<file path="src/rtl/shift_register_param.sv">
// ---------------------------------------------------------------------------
// shift_register_param
//
// Parametrised bidirectional shift register with parallel load, single-step
// shifts and counter-driven multi-step shifts of up to WIDTH places.
//
// Optional build macro: SHREG_ARITH_EN
//   defined   : mode 10 is arithmetic (right replicates MSB, left fills 0)
//   undefined : mode 10 behaves as mode 00 (serial-in); no sign logic built
//
// Ports
//   Clk        in   1      clock, rising edge
//   reset_n    in   1      asynchronous active-low reset
//   load       in   1      parallel load D (also aborts a running batch)
//   D          in   WIDTH  parallel load data
//   shift_en   in   1      single shift this cycle (IDLE only)
//   dir        in   1      0 = right (toward bit 0), 1 = left (toward MSB)
//   mode       in   2      00 serial-in, 01 rotate, 10 arithmetic, 11 zero-fill
//   shift_in   in   1      serial input bit (mode 00, sampled live)
//   start      in   1      begin a multi-step shift of 'amount' places
//   amount     in   CNT_W  shift count, saturated at WIDTH
//   busy       out  1      multi-step shift in progress
//   done       out  1      one-cycle pulse when a batch completes
//   shift_out  out  1      bit about to leave the register
//   Data_Out   out  WIDTH  register contents
//   state_dbg  out  1      current FSM state (0 = IDLE, 1 = RUN)
//
// Handshake: start is accepted only in IDLE on a rising edge (busy low);
// busy is high for exactly N cycles while shifts happen; done pulses for one
// cycle after the final shift (or the cycle after a start with N=0). start
// and shift_en are ignored while busy; busy and done are never both high.
// ---------------------------------------------------------------------------
module shift_register_param #(
    parameter int WIDTH = 8,
    parameter int CNT_W = $clog2(WIDTH + 1)
) (
    input  logic             Clk,
    input  logic             reset_n,
    input  logic             load,
    input  logic [WIDTH-1:0] D,
    input  logic             shift_en,
    input  logic             dir,
    input  logic [1:0]       mode,
    input  logic             shift_in,
    input  logic             start,
    input  logic [CNT_W-1:0] amount,
    output logic             busy,
    output logic             done,
    output logic             shift_out,
    output logic [WIDTH-1:0] Data_Out,
    output logic             state_dbg
);

    typedef enum logic {IDLE = 1'b0, RUN = 1'b1} state_t;

    localparam logic [CNT_W-1:0] WIDTH_C = CNT_W'(WIDTH);

    state_t           state;
    logic [CNT_W-1:0] cnt;
    logic             dir_l;
    logic [1:0]       mode_l;
    logic [CNT_W-1:0] n_eff;

    // Requests larger than the register collapse to a full-width batch.
    assign n_eff = (amount > WIDTH_C) ? WIDTH_C : amount;

    // One-place shift of v in direction d using fill rule m.
    function automatic logic [WIDTH-1:0] shift_one(
        input logic [WIDTH-1:0] v,
        input logic             d,
        input logic [1:0]       m,
        input logic             sin
    );
        logic fill;
        logic out_bit;
        out_bit = d ? v[WIDTH-1] : v[0];
        case (m)
            2'b00: fill = sin;
            2'b01: fill = out_bit;
`ifdef SHREG_ARITH_EN
            2'b10: fill = d ? 1'b0 : v[WIDTH-1];
`else
            2'b10: fill = sin;
`endif
            default: fill = 1'b0;
        endcase
        return d ? {v[WIDTH-2:0], fill} : {fill, v[WIDTH-1:1]};
    endfunction

    always_ff @(posedge Clk or negedge reset_n) begin
        if (!reset_n) begin
            state    <= IDLE;
            Data_Out <= '0;
            busy     <= 1'b0;
            done     <= 1'b0;
            cnt      <= '0;
            dir_l    <= 1'b0;
            mode_l   <= 2'b00;
        end else begin
            done <= 1'b0;
            case (state)
                IDLE: begin
                    if (load) begin
                        Data_Out <= D;
                    end else if (start) begin
                        // Accepting edge only latches the batch; no shift yet.
                        dir_l  <= dir;
                        mode_l <= mode;
                        if (n_eff == '0) begin
                            done <= 1'b1;
                        end else begin
                            cnt   <= n_eff;
                            busy  <= 1'b1;
                            state <= RUN;
                        end
                    end else if (shift_en) begin
                        Data_Out <= shift_one(Data_Out, dir, mode, shift_in);
                    end
                end
                RUN: begin
                    if (load) begin
                        // Abort: take the new data, no completion pulse.
                        Data_Out <= D;
                        cnt      <= '0;
                        busy     <= 1'b0;
                        state    <= IDLE;
                    end else begin
                        Data_Out <= shift_one(Data_Out, dir_l, mode_l, shift_in);
                        cnt      <= cnt - 1'b1;
                        if (cnt == CNT_W'(1)) begin
                            busy  <= 1'b0;
                            done  <= 1'b1;
                            state <= IDLE;
                        end
                    end
                end
                default: state <= IDLE;
            endcase
        end
    end

    // Live dir in IDLE, latched dir while a batch runs.
    assign shift_out = ((state == RUN) ? dir_l : dir) ? Data_Out[WIDTH-1] : Data_Out[0];
    assign state_dbg = state;

endmodule

</file>
<file path="config.mk">
export PLATFORM = ihp-sg13g2
export DESIGN_NAME = shift_register_param
export DESIGN_NICKNAME = d
export VERILOG_FILES = /design/src/rtl/shift_register_param.sv
export SDC_FILE = /design/constraint.sdc
export NUM_CORES = 1
export LEC_CHECK = 0
export BUFFER_PORTS_ARGS = -buffer_cell sg13g2_buf_2
export CAP_MARGIN = 25
export CORE_MARGIN = 25
export CORE_UTILIZATION = 39
export DETAILED_ROUTE_END_ITERATION = 6
export GPL_TIMING_DRIVEN = 0
export PLACE_DENSITY = 0.67
export SLEW_MARGIN = 20
export SYNTH_ARGS = -nofsm -noshare
export SYNTH_HDL_FRONTEND = slang
export SYNTH_SLANG_ARGS = --single-unit
</file>
<file path="constraint.sdc">
create_clock -name Clk -period 0.8 [get_ports Clk]
set_input_delay 0.04 -clock Clk [delete_from_list [all_inputs] [get_ports Clk]]
set_output_delay 0.04 -clock Clk [all_outputs]
set_load 0.01 [all_outputs]
</file>
==> impl_metrics.ini, run 1 <==
[pwr]
max-vdd-ir-drop_uv = 5460
finalPower_uw = 2940
total_leakage_power_uw = 0.169
powerDensity_nw_per_um2 = 989

[floorplanning]
dieArea_sq_um = 15400
start_util_pct = 40.8
row_count = 19
tap-cell-count = 0
die_w_microns = 124
core_sq_um = 5270
die_height_microns = 124
pin_count = 33

[grt]
grt_max_degree = 9
grt_overflow_total = 0
grt_pass1_vias = 1322
grt_pass1_wl_microns = 8580
globalRouteTotalUtil_pct = 4.94
antenna_found_initial = 0

[sta]
setup_slack_ns = -0.203
max_freq_mhz = 997
maxSlewViolCount = 0
holdWs_ns = 0.0526
drv_fanout = 0
finalCriticalPeriod_ns = 1.00
worstMarginPinSlew_ns = 0.237
min_period_over_period_pct = 125
hold_violations = 0
maxSlewHeadroom_pct = 90.6
rsz0062_at_grt = yes
final.setup_skew_ns = 0.00991
report.final.setup_viol = 12

[synth]
ys_types = 27
syn-num-nets = 166
ys_ff_latch = 18
yosysSeqAreaShare_pct = 41.0
yosysTopAreaCell = dfrbpq_1
synth_top_area_share_pct = 41.0
yosys_warnings = 1
syn_avg_cell_area_sq_um = 14.8
synth_area_leaders = dfrbpq_1 (41%), a22oi_1 (8.6%), o21ai_1 (7.6%), nand3b_1 (4.7%), nor2_1 (4.4%)
syn_area_sq_um = 2150
synthCells = 145

[clock_tree]
cts_buffer_depth = 2
tritoncts = built
clkSinkCount = 18
clkLatencyLatePin_ns = 0.19
cts_inserted_buffers = 5
cts.clk_slew.worst_paths_ns = 0.04
cts_root_buffer = buf_4
htree_levels = 2
holdBufCountCts = 0

[setup_path]
cp.arrival_ns = 1.06
cp_max_fo = 7
crit_type = reg -> reg
crit_path_start_kind = flip-flop
rrSetupSlack_ns = -0.20
worstPathRequired_ns = 0.86
crit_path_end_kind = flip-flop

[flow_run]
drv_cap = 0

[run_status]
status = finished with violations
violations = setup timing

[drt]
drcViolationCount = 0
wl_per_cell_microns = 28.7
drtIter0Drc = 77
vias = 1428
drtAntennaViolNets = 0
via_per_inst = 6.77
finalWirelength_microns = 6070
dr.pass1.iters = 4

[placement]
dp_slack_ns = -0.343
dp_hpwl_microns = 4180
dpl-instance-area_sq_um = 2510
gp_congestion = 0.491
portBuffers = 30

[finish]
drive_above_1_share_pct = 29.9
stdcell_area_sq_um = 2970
area_growth_pct = 38.1
final_nets = 231
n_antenna_cell = 0
fill_cells = 283

[hold_path]
hp-class = in -> async
routing by layer:
layer | track usage (%) | up-vias | wire (microns)
Metal4 | 0 | 2 | 451
Metal2 | 12.7 | 656 | 2990
Metal5 | 0 | - | 9
Metal1 | - | 670 | -
Metal3 | 7.66 | 100 | 2620
synth_stat cells:
| cell type | number |
|---|---|
| nand3b_1 | 8 |
| nand2b_2 | 1 |
| nor2b_1 | 4 |
| xnor2_1 | 1 |
| o21ai_1 | 18 |
| or3_1 | 1 |
| buf_2 | 4 |
| nor2_1 | 13 |
| nor2_2 | 1 |
| mux2_1 | 4 |
| nand2_1 | 9 |
| nand2b_1 | 5 |
| buf_1 | 2 |
| xor2_1 | 2 |
| nor4_1 | 1 |
| a21o_1 | 1 |
| a221oi_1 | 5 |
| dfrbpq_1 | 18 |
| nor2b_2 | 1 |
| nor3_1 | 2 |
| and2_1 | 2 |
| buf_8 | 2 |
| a21oi_1 | 7 |
| nand3_1 | 3 |
| or4_1 | 2 |
| inv_1 | 11 |
| a22oi_1 | 17 |
worst paths after layout:
check / startpoint / to / depth (start not counted)
worst max-delay path: dir_l$_DFFE_PN0P_ / Data_Out[1]$_DFFE_PN0P_ / 8
worst min-delay path: reset_n / dir_l$_DFFE_PN0P_ / 1
worst max register to register: dir_l$_DFFE_PN0P_ / Data_Out[1]$_DFFE_PN0P_ / 8
worst min register to register: busy$_DFFE_PN0P_ / busy$_DFFE_PN0P_ / 2
max in group asynchronous: reset_n / cnt[2]$_DFFE_PN0P_ / 2
min in group Clk: mode[1] / mode_l[1]$_DFFE_PN0P_ / 2
cell type report:
cell class | instances | area [sq um] | area share, %
Multi-Input combinational cell | 108 | 1120 | 37.7
Sequential cell | 18 | 887 | 29.9
Timing Repair Buffer | 60 | 693 | 23.3
Buffer | 6 | 118 | 3.97
Clock buffer | 6 | 79.8 | 2.69
Inverter | 11 | 61.7 | 2.08
Clock inverter | 2 | 10.9 | 0.367
worst max-delay path, cell delays in order (launching register included):
cell      delay [ns]
dfrbpq_2        0.20
buf_8           0.08
buf_16          0.07
buf_16          0.07
buf_1           0.10
buf_16          0.09
o21ai_1         0.10
a22oi_1         0.08
a22oi_1         0.09
what timing repair did:
| action | CTS | global route |
|---|---|---|
| gates resized for setup | 24 | 14 |
| setup endpoints to repair | 16 | 17 |
| setup buffers | 9 | 9 |
| pin swaps | 3 | 11 |
registers in the layout, indices dropped and copies added, names as in the netlist:
signal and flops:
state_dbg 1, mode_l 2, busy 1, dir_l 1, cnt 4, Data_Out 8
done 1
placed cells by master (no fill, tap or decap):
| cell type | instances |
|---|---|
| a21oi_1 | 7 |
| nand2_1 | 8 |
| a22oi_1 | 17 |
| xor2_1 | 2 |
| nor2_1 | 12 |
| and2_2 | 1 |
| or4_1 | 2 |
| buf_1 | 19 |
| mux2_1 | 4 |
| a221oi_1 | 5 |
| buf_2 | 35 |
| nand3b_1 | 8 |
| xnor2_1 | 1 |
| buf_4 | 6 |
| dfrbpq_2 | 3 |
| nand3_1 | 3 |
| inv_1 | 12 |
| nor2b_1 | 4 |
| nor3_1 | 2 |
| buf_16 | 3 |
| nor2_2 | 2 |
| buf_8 | 9 |
| and2_1 | 1 |
| nand2_2 | 1 |
| or3_1 | 1 |
| nand2b_2 | 1 |
| inv_2 | 1 |
| nor2b_2 | 1 |
| dfrbpq_1 | 15 |
| nand2b_1 | 5 |
| a21o_1 | 1 |
| o21ai_1 | 18 |
| nor4_1 | 1 |
metrics by stage:
stage / setup TNS, ns / util [%] / instances
after floorplan: 0 / - / 145
after global placement: -0.461 / 46.0 / 175
after detailed placement: -3.45 / 47.6 / 187
after CTS: -1.11 / 53.4 / 203
after global routing: -2.15 / 56.3 / 211
final: -1.54 / 56.3 / 211
power by group:
part           switching (uW)  total (uW)  internal, uW
combinational             416         927           511
clock                     228         480           251
sequential                116        1530          1410
cell families (layout without fill, tap and decap cells):
family / after synthesis / after routing / synth area share (%)
AND/OR/NAND/NOR: 53 / 53 / 23.1
AO/OA/AOI/OAI: 48 / 48 / 23.1
buffers and inverters: 19 / 85 / 7.34
flip-flops: 18 / 18 / 41.0
multiplexers: 4 / 4 / 3.38
XOR/XNOR: 3 / 3 / 2.03
Note: power is estimated with default switching activity, not from simulation.
==> run 2, diff against run 1 <==
--- a/config.mk
+++ b/config.mk
@@ -5,14 +5,15 @@
 export SDC_FILE = /design/constraint.sdc
 export NUM_CORES = 1
 export LEC_CHECK = 0
-export BUFFER_PORTS_ARGS = -buffer_cell sg13g2_buf_2
 export CAP_MARGIN = 25
 export CORE_MARGIN = 25
 export CORE_UTILIZATION = 39
 export DETAILED_ROUTE_END_ITERATION = 6
+export DONT_BUFFER_PORTS = 1
 export GPL_TIMING_DRIVEN = 0
-export PLACE_DENSITY = 0.67
+export PLACE_DENSITY = 0.59
 export SLEW_MARGIN = 20
 export SYNTH_ARGS = -nofsm -noshare
 export SYNTH_HDL_FRONTEND = slang
 export SYNTH_SLANG_ARGS = --single-unit
+export TNS_END_PERCENT = 50
==> impl_metrics.ini, run 2 (synthesized netlist as in run 1, its figures left out) <==
[run_status]
status = finished with violations
violations = setup timing

[pwr]
max-vdd-ir-drop_uv = 7650
finalPower_uw = 2770
total_leakage_power_uw = 0.180
powerDensity_nw_per_um2 = 1020

[floorplanning]
start_util_pct = 40.8
dieArea_sq_um = 15400
die_w_microns = 124
pin_count = 33
die_height_microns = 124
row_count = 19
tap-cell-count = 0
core_sq_um = 5270

[sta]
finalCriticalPeriod_ns = 0.930
maxSlewHeadroom_pct = 91.0
hold_violations = 0
min_period_over_period_pct = 116
setup_slack_ns = -0.130
max_freq_mhz = 1080
drv_fanout = 0
maxSlewViolCount = 0
holdWs_ns = 0.00795
worstMarginPinSlew_ns = 0.226
final.setup_skew_ns = 0.00897
report.final.setup_viol = 12
rsz0062_at_grt = yes

[drt]
wl_metal4_microns = 158
drtIter0Drc = 150
drcViolationCount = 0
dr.pass1.iters = 4
wl_per_cell_microns = 31.4
finalWirelength_microns = 5640
wirelength_metal2_microns = 2760
dr_wl_metal3_microns = 2720
vias = 1227
drtAntennaViolNets = 0
via_per_inst = 6.82

[clock_tree]
cts_buffer_depth = 2
clkLatencyLatePin_ns = 0.19
cts_root_buffer = buf_4
cts.clk_slew.worst_paths_ns = 0.05
tritoncts = built
cts_inserted_buffers = 5
htree_levels = 2
clkSinkCount = 18

[setup_path]
worstPathRequired_ns = 0.86
crit_path_start_kind = flip-flop
worst_path_max_delay_cell = dfrbpq_2
cp_max_fo = 7
slowest_delay_ns = 0.26
cp_cell_sequence = nor2_2 -> buf_8 -> buf_16 -> and2_1 -> a221oi_1 -> a22oi_1
crit_path_end_kind = flip-flop
crit_path_start = state_dbg$_DFF_PN0_
critical_path_buf_inv_count = 2
crit_type = reg -> reg
cp_top_family = flip-flops
cp.arrival_ns = 0.99
r2r_start = state_dbg$_DFF_PN0_

[hold_path]
hp-class = in -> reg
hold_start = D[3]

[placement]
dp_slack_ns = -0.419
gp_congestion = 0.520
dpl-instance-area_sq_um = 2220
dp_hpwl_microns = 4010
portBuffers = 0

[finish]
top_register = Data_Out
drive_above_1_share_pct = 18.3
largest_reg_flops = 8
stdcell_area_sq_um = 2710
top_regs = Data_Out x8, cnt x4, mode_l x2
final_cell_mix = o21ai_1 (18), a22oi_1 (17), dfrbpq_1 (15), buf_1 (14), nor2_1 (13)
final_nets = 200
area_growth_pct = 26.2
n_antenna_cell = 0
layout_commonest_cell = o21ai_1

[grt]
globalRouteTotalUtil_pct = 4.90
grt_max_degree = 19
antenna_found_initial = 0
grt_pass1_wl_microns = 8410
grt_overflow_total = 0
grt_pass1_vias = 1229

[flow_run]
drv_cap = 0
==> run 2: cell count changes in the layout (fill, tap and decap cells not counted), moves of 2 or more <==
cell and delta:
buf_4 +2, dlygate4sd3_1 +3, buf_2 -30, buf_1 -5
==> run 2: worst paths after layout <==
kind	end	slack, ns	depth (start not counted)
min in group asynchronous	Data_Out[5]$_DFFE_PN0P_	0.42	1
worst max-delay path	Data_Out[7]$_DFFE_PN0P_	-0.13	6
max in group asynchronous	done$_DFF_PN0_	0.04	3
worst min register to register	mode_l[1]$_DFFE_PN0P_	0.35	1
worst max register to register	Data_Out[7]$_DFFE_PN0P_	-0.13	6
worst min-delay path	Data_Out[3]$_DFFE_PN0P_	0.008	2
==> run 2: report_power, final <==
part	switching, uW	internal [uW]
Clock	230	251
Combinational	324	399
Sequential	146	1410
Total	700	2060
==> run 2: timing repair <==
| action | 4_1_cts | 5_1_grt |
|---|---|---|
| setup buffers | 15 | 1 |
| pin swaps | 9 | 7 |
| hold buffers | 3 | 0 |
| endpoints found under the hold margin | 20 | 0 |
| gates resized for setup | 29 | 7 |
| setup endpoints to repair | 17 | 24 |
==> run 2: layer usage <==
layer | vias up | track usage [%] | share of wire (%)
Metal2 | 591 | 11.7 | 49
Metal5 | - | 0 | 0
Metal3 | 29 | 8.21 | 48
Metal1 | 607 | - | -
Metal4 | 0 | 0.119 | 2.8
==> run 2: metrics by stage <==
step                      util, %  cells  setup TNS, ns
after global routing         51.4    180          -1.73
after floorplan                 -    145              0
after global placement       40.8    145         -0.841
final                        51.4    180          -1.10
after detailed placement     42.2    155          -4.05
after CTS                    50.5    178          -2.02
==> run 2: cell type report <==
class	instances	area [sq um]
fill	306	2560
multi-input combinational	108	1120
sequential	18	887
timing repair buffer	29	454
buffer	6	103
clock buffer	6	79.8
inverter	11	61.7
clock inverter	2	10.9
==> run 2: worst register-to-register path: stages, from the launching register on <==
cell      delay, ns
dfrbpq_2       0.26
nor2_2         0.08
buf_8          0.10
buf_16         0.07
and2_1         0.08
a221oi_1       0.15
a22oi_1        0.08
==> run 3, diff against run 2 <==
==> constraint.sdc (replaced) <==
create_clock -name Clk -period 0.8 [get_ports Clk]
set_input_delay 0 -clock Clk [delete_from_list [all_inputs] [get_ports Clk]]
set_output_delay 0 -clock Clk [all_outputs]
set_load 0.01 [all_outputs]
==> impl_metrics.ini, run 3 (synthesized netlist as in run 1, its figures left out) <==
[placement]
dp_hpwl_microns = 4010
dp_cells = 155
portBuffers = 0
gp_congestion = 0.520
dpl-instance-area_sq_um = 2220

[floorplanning]
pin_count = 33
die_w_microns = 124
row_count = 19
core_sq_um = 5270
die_height_microns = 124
dieArea_sq_um = 15400
tap-cell-count = 0
start_util_pct = 40.8

[finish]
top_register = Data_Out
drive_above_1_share_pct = 17.9
layout_commonest_cell = o21ai_1
largest_reg_flops = 8
final_cell_mix = o21ai_1 (18), a22oi_1 (17), dfrbpq_1 (15)
stdcell_area_sq_um = 2880
n_antenna_cell = 0
final_cells = 190
area_growth_pct = 34.1
final_nets = 210
top_regs = Data_Out x8, cnt x4, mode_l x2
fill_cells = 292

[grt]
grt_pass1_wl_microns = 8870
grt_max_degree = 19
globalRouteTotalUtil_pct = 5.19
antenna_found_initial = 0
grt_pass1_vias = 1282
grt_overflow_total = 0

[sta]
max_freq_mhz = 1100
finalCriticalPeriod_ns = 0.909
hold_violations = 1
rsz0062_at_grt = yes
worstMarginPinSlew_ns = 0.219
maxSlewViolCount = 0
holdWs_ns = -0.00289
setup_slack_ns = -0.109
maxSlewHeadroom_pct = 91.2
report.final.setup_viol = 12
final.setup_skew_ns = 0.00847
min_period_over_period_pct = 114
drv_fanout = 0
setup_tns_ns = -1.03

[setup_path]
crit_type = reg -> reg
crit_path_end_kind = flip-flop
cp.arrival_ns = 0.97
worstPathRequired_ns = 0.86
crit_path_start_kind = flip-flop
cp_max_fo = 6

[clock_tree]
cts_root_buffer = buf_4
cts_inserted_buffers = 5
cts.clk_slew.worst_paths_ns = 0.04
clkSinkCount = 18
htree_levels = 2
tritoncts = built
cts_buffer_depth = 2
clkLatencyLatePin_ns = 0.20

[drt]
finalWirelength_microns = 5830
drcViolationCount = 0
vias = 1325
drtIter0Drc = 129
wl_per_cell_microns = 30.7
dr.pass1.iters = 4
drtAntennaViolNets = 0
via_per_inst = 6.97

[pwr]
pwr-share-clk_pct = 17.4
max-vdd-ir-drop_uv = 6010
total_leakage_power_uw = 0.174
power.switching_uw = 722
swShare_pct = 25.6
powerDensity_nw_per_um2 = 978
p_int_uw = 2100
sequentialPowerShare_pct = 55.4
pwr-share-comb_pct = 27.3

[run_status]
violations = hold timing, setup timing
status = finished with violations

[hold_path]
hp-class = in -> reg

[flow_run]
drv_cap = 0
[run 3: cell types whose count changed in the layout (fill, tap and decap cells not counted)]
cell,change
buf_1,-1
buf_4,+1
dlygate4sd3_1,+10
[run 3: critical path, cell delays in order, from the launching register on]
cell and delay, ns:
dfrbpq_2 0.24, nor2_2 0.11, buf_1 0.11, buf_1 0.09, o21ai_1 0.06, nand2b_1 0.09, a22oi_1 0.08
[run 3: metal layers]
| metal | vias up | wire length, microns | GRT usage, % | part of all wire, % |
|---|---|---|---|---|
| Metal1 | 628 | - | - | - |
| Metal3 | 59 | 2780 | 8.42 | 48 |
| Metal2 | 638 | 2800 | 12.7 | 48 |
| Metal5 | - | 0 | 0 | 0 |
| Metal4 | 0 | 255 | 0.119 | 4.4 |
[run 3: per-stage QoR]
step	hold slack [ns]	setup WS, ns	power (uW)	util, %
finish	-0.00289	-0.109	2820	54.7
global route	0.0117	-0.169	2940	54.7
CTS	0.00156	-0.120	2790	53.8
detailed placement	0.112	-0.379	2070	42.2
floorplan	0.0970	0.0148	1920	-
global placement	0.108	-0.123	2040	40.8
[run 3: power groups by stage]
stage | Sequential, uW | Combinational, uW | Clock (uW)
floorplan | 1520 | 402 | 0
global placement | 1560 | 476 | 0
detailed placement | 1570 | 502 | 0
CTS | 1560 | 734 | 490
global route | 1580 | 834 | 531
finish | 1560 | 769 | 490
[run 3: worst paths after layout]
kind | from | endpoint | slack, ns | cells after the start
worst min register to register | mode_l[1]$_DFFE_PN0P_ | mode_l[1]$_DFFE_PN0P_ | 0.34 | 1
worst max register to register | state_dbg$_DFF_PN0_ | Data_Out[0]$_DFFE_PN0P_ | -0.11 | 6
min in group asynchronous | reset_n | Data_Out[5]$_DFFE_PN0P_ | 0.38 | 1
worst min-delay path | D[0] | Data_Out[0]$_DFFE_PN0P_ | -0.003 | 2
max in group asynchronous | reset_n | done$_DFF_PN0_ | 0.08 | 3
worst max-delay path | state_dbg$_DFF_PN0_ | Data_Out[0]$_DFFE_PN0P_ | -0.11 | 6
[run 3: layout make-up]
class	instances	area (sq um)	area share (%)
plain buffers	6	103	3.59
multi-input cells	108	1120	38.7
flip-flops and latches	18	887	30.8
repair buffers	39	624	21.6
clock inverters	2	10.9	0.378
inverters	11	61.7	2.14
clock buffers	6	79.8	2.77
[run 3: timing repair]
| action | 4_1_cts | 5_1_grt |
|---|---|---|
| setup endpoints to repair | 17 | 25 |
| pin swaps | 14 | 6 |
| gates resized for setup | 30 | 7 |
| hold buffers | 13 | 0 |
| endpoints found under the hold margin | 30 | 0 |
| setup buffers | 15 | 1 |
| cloned | 0 | 0 |
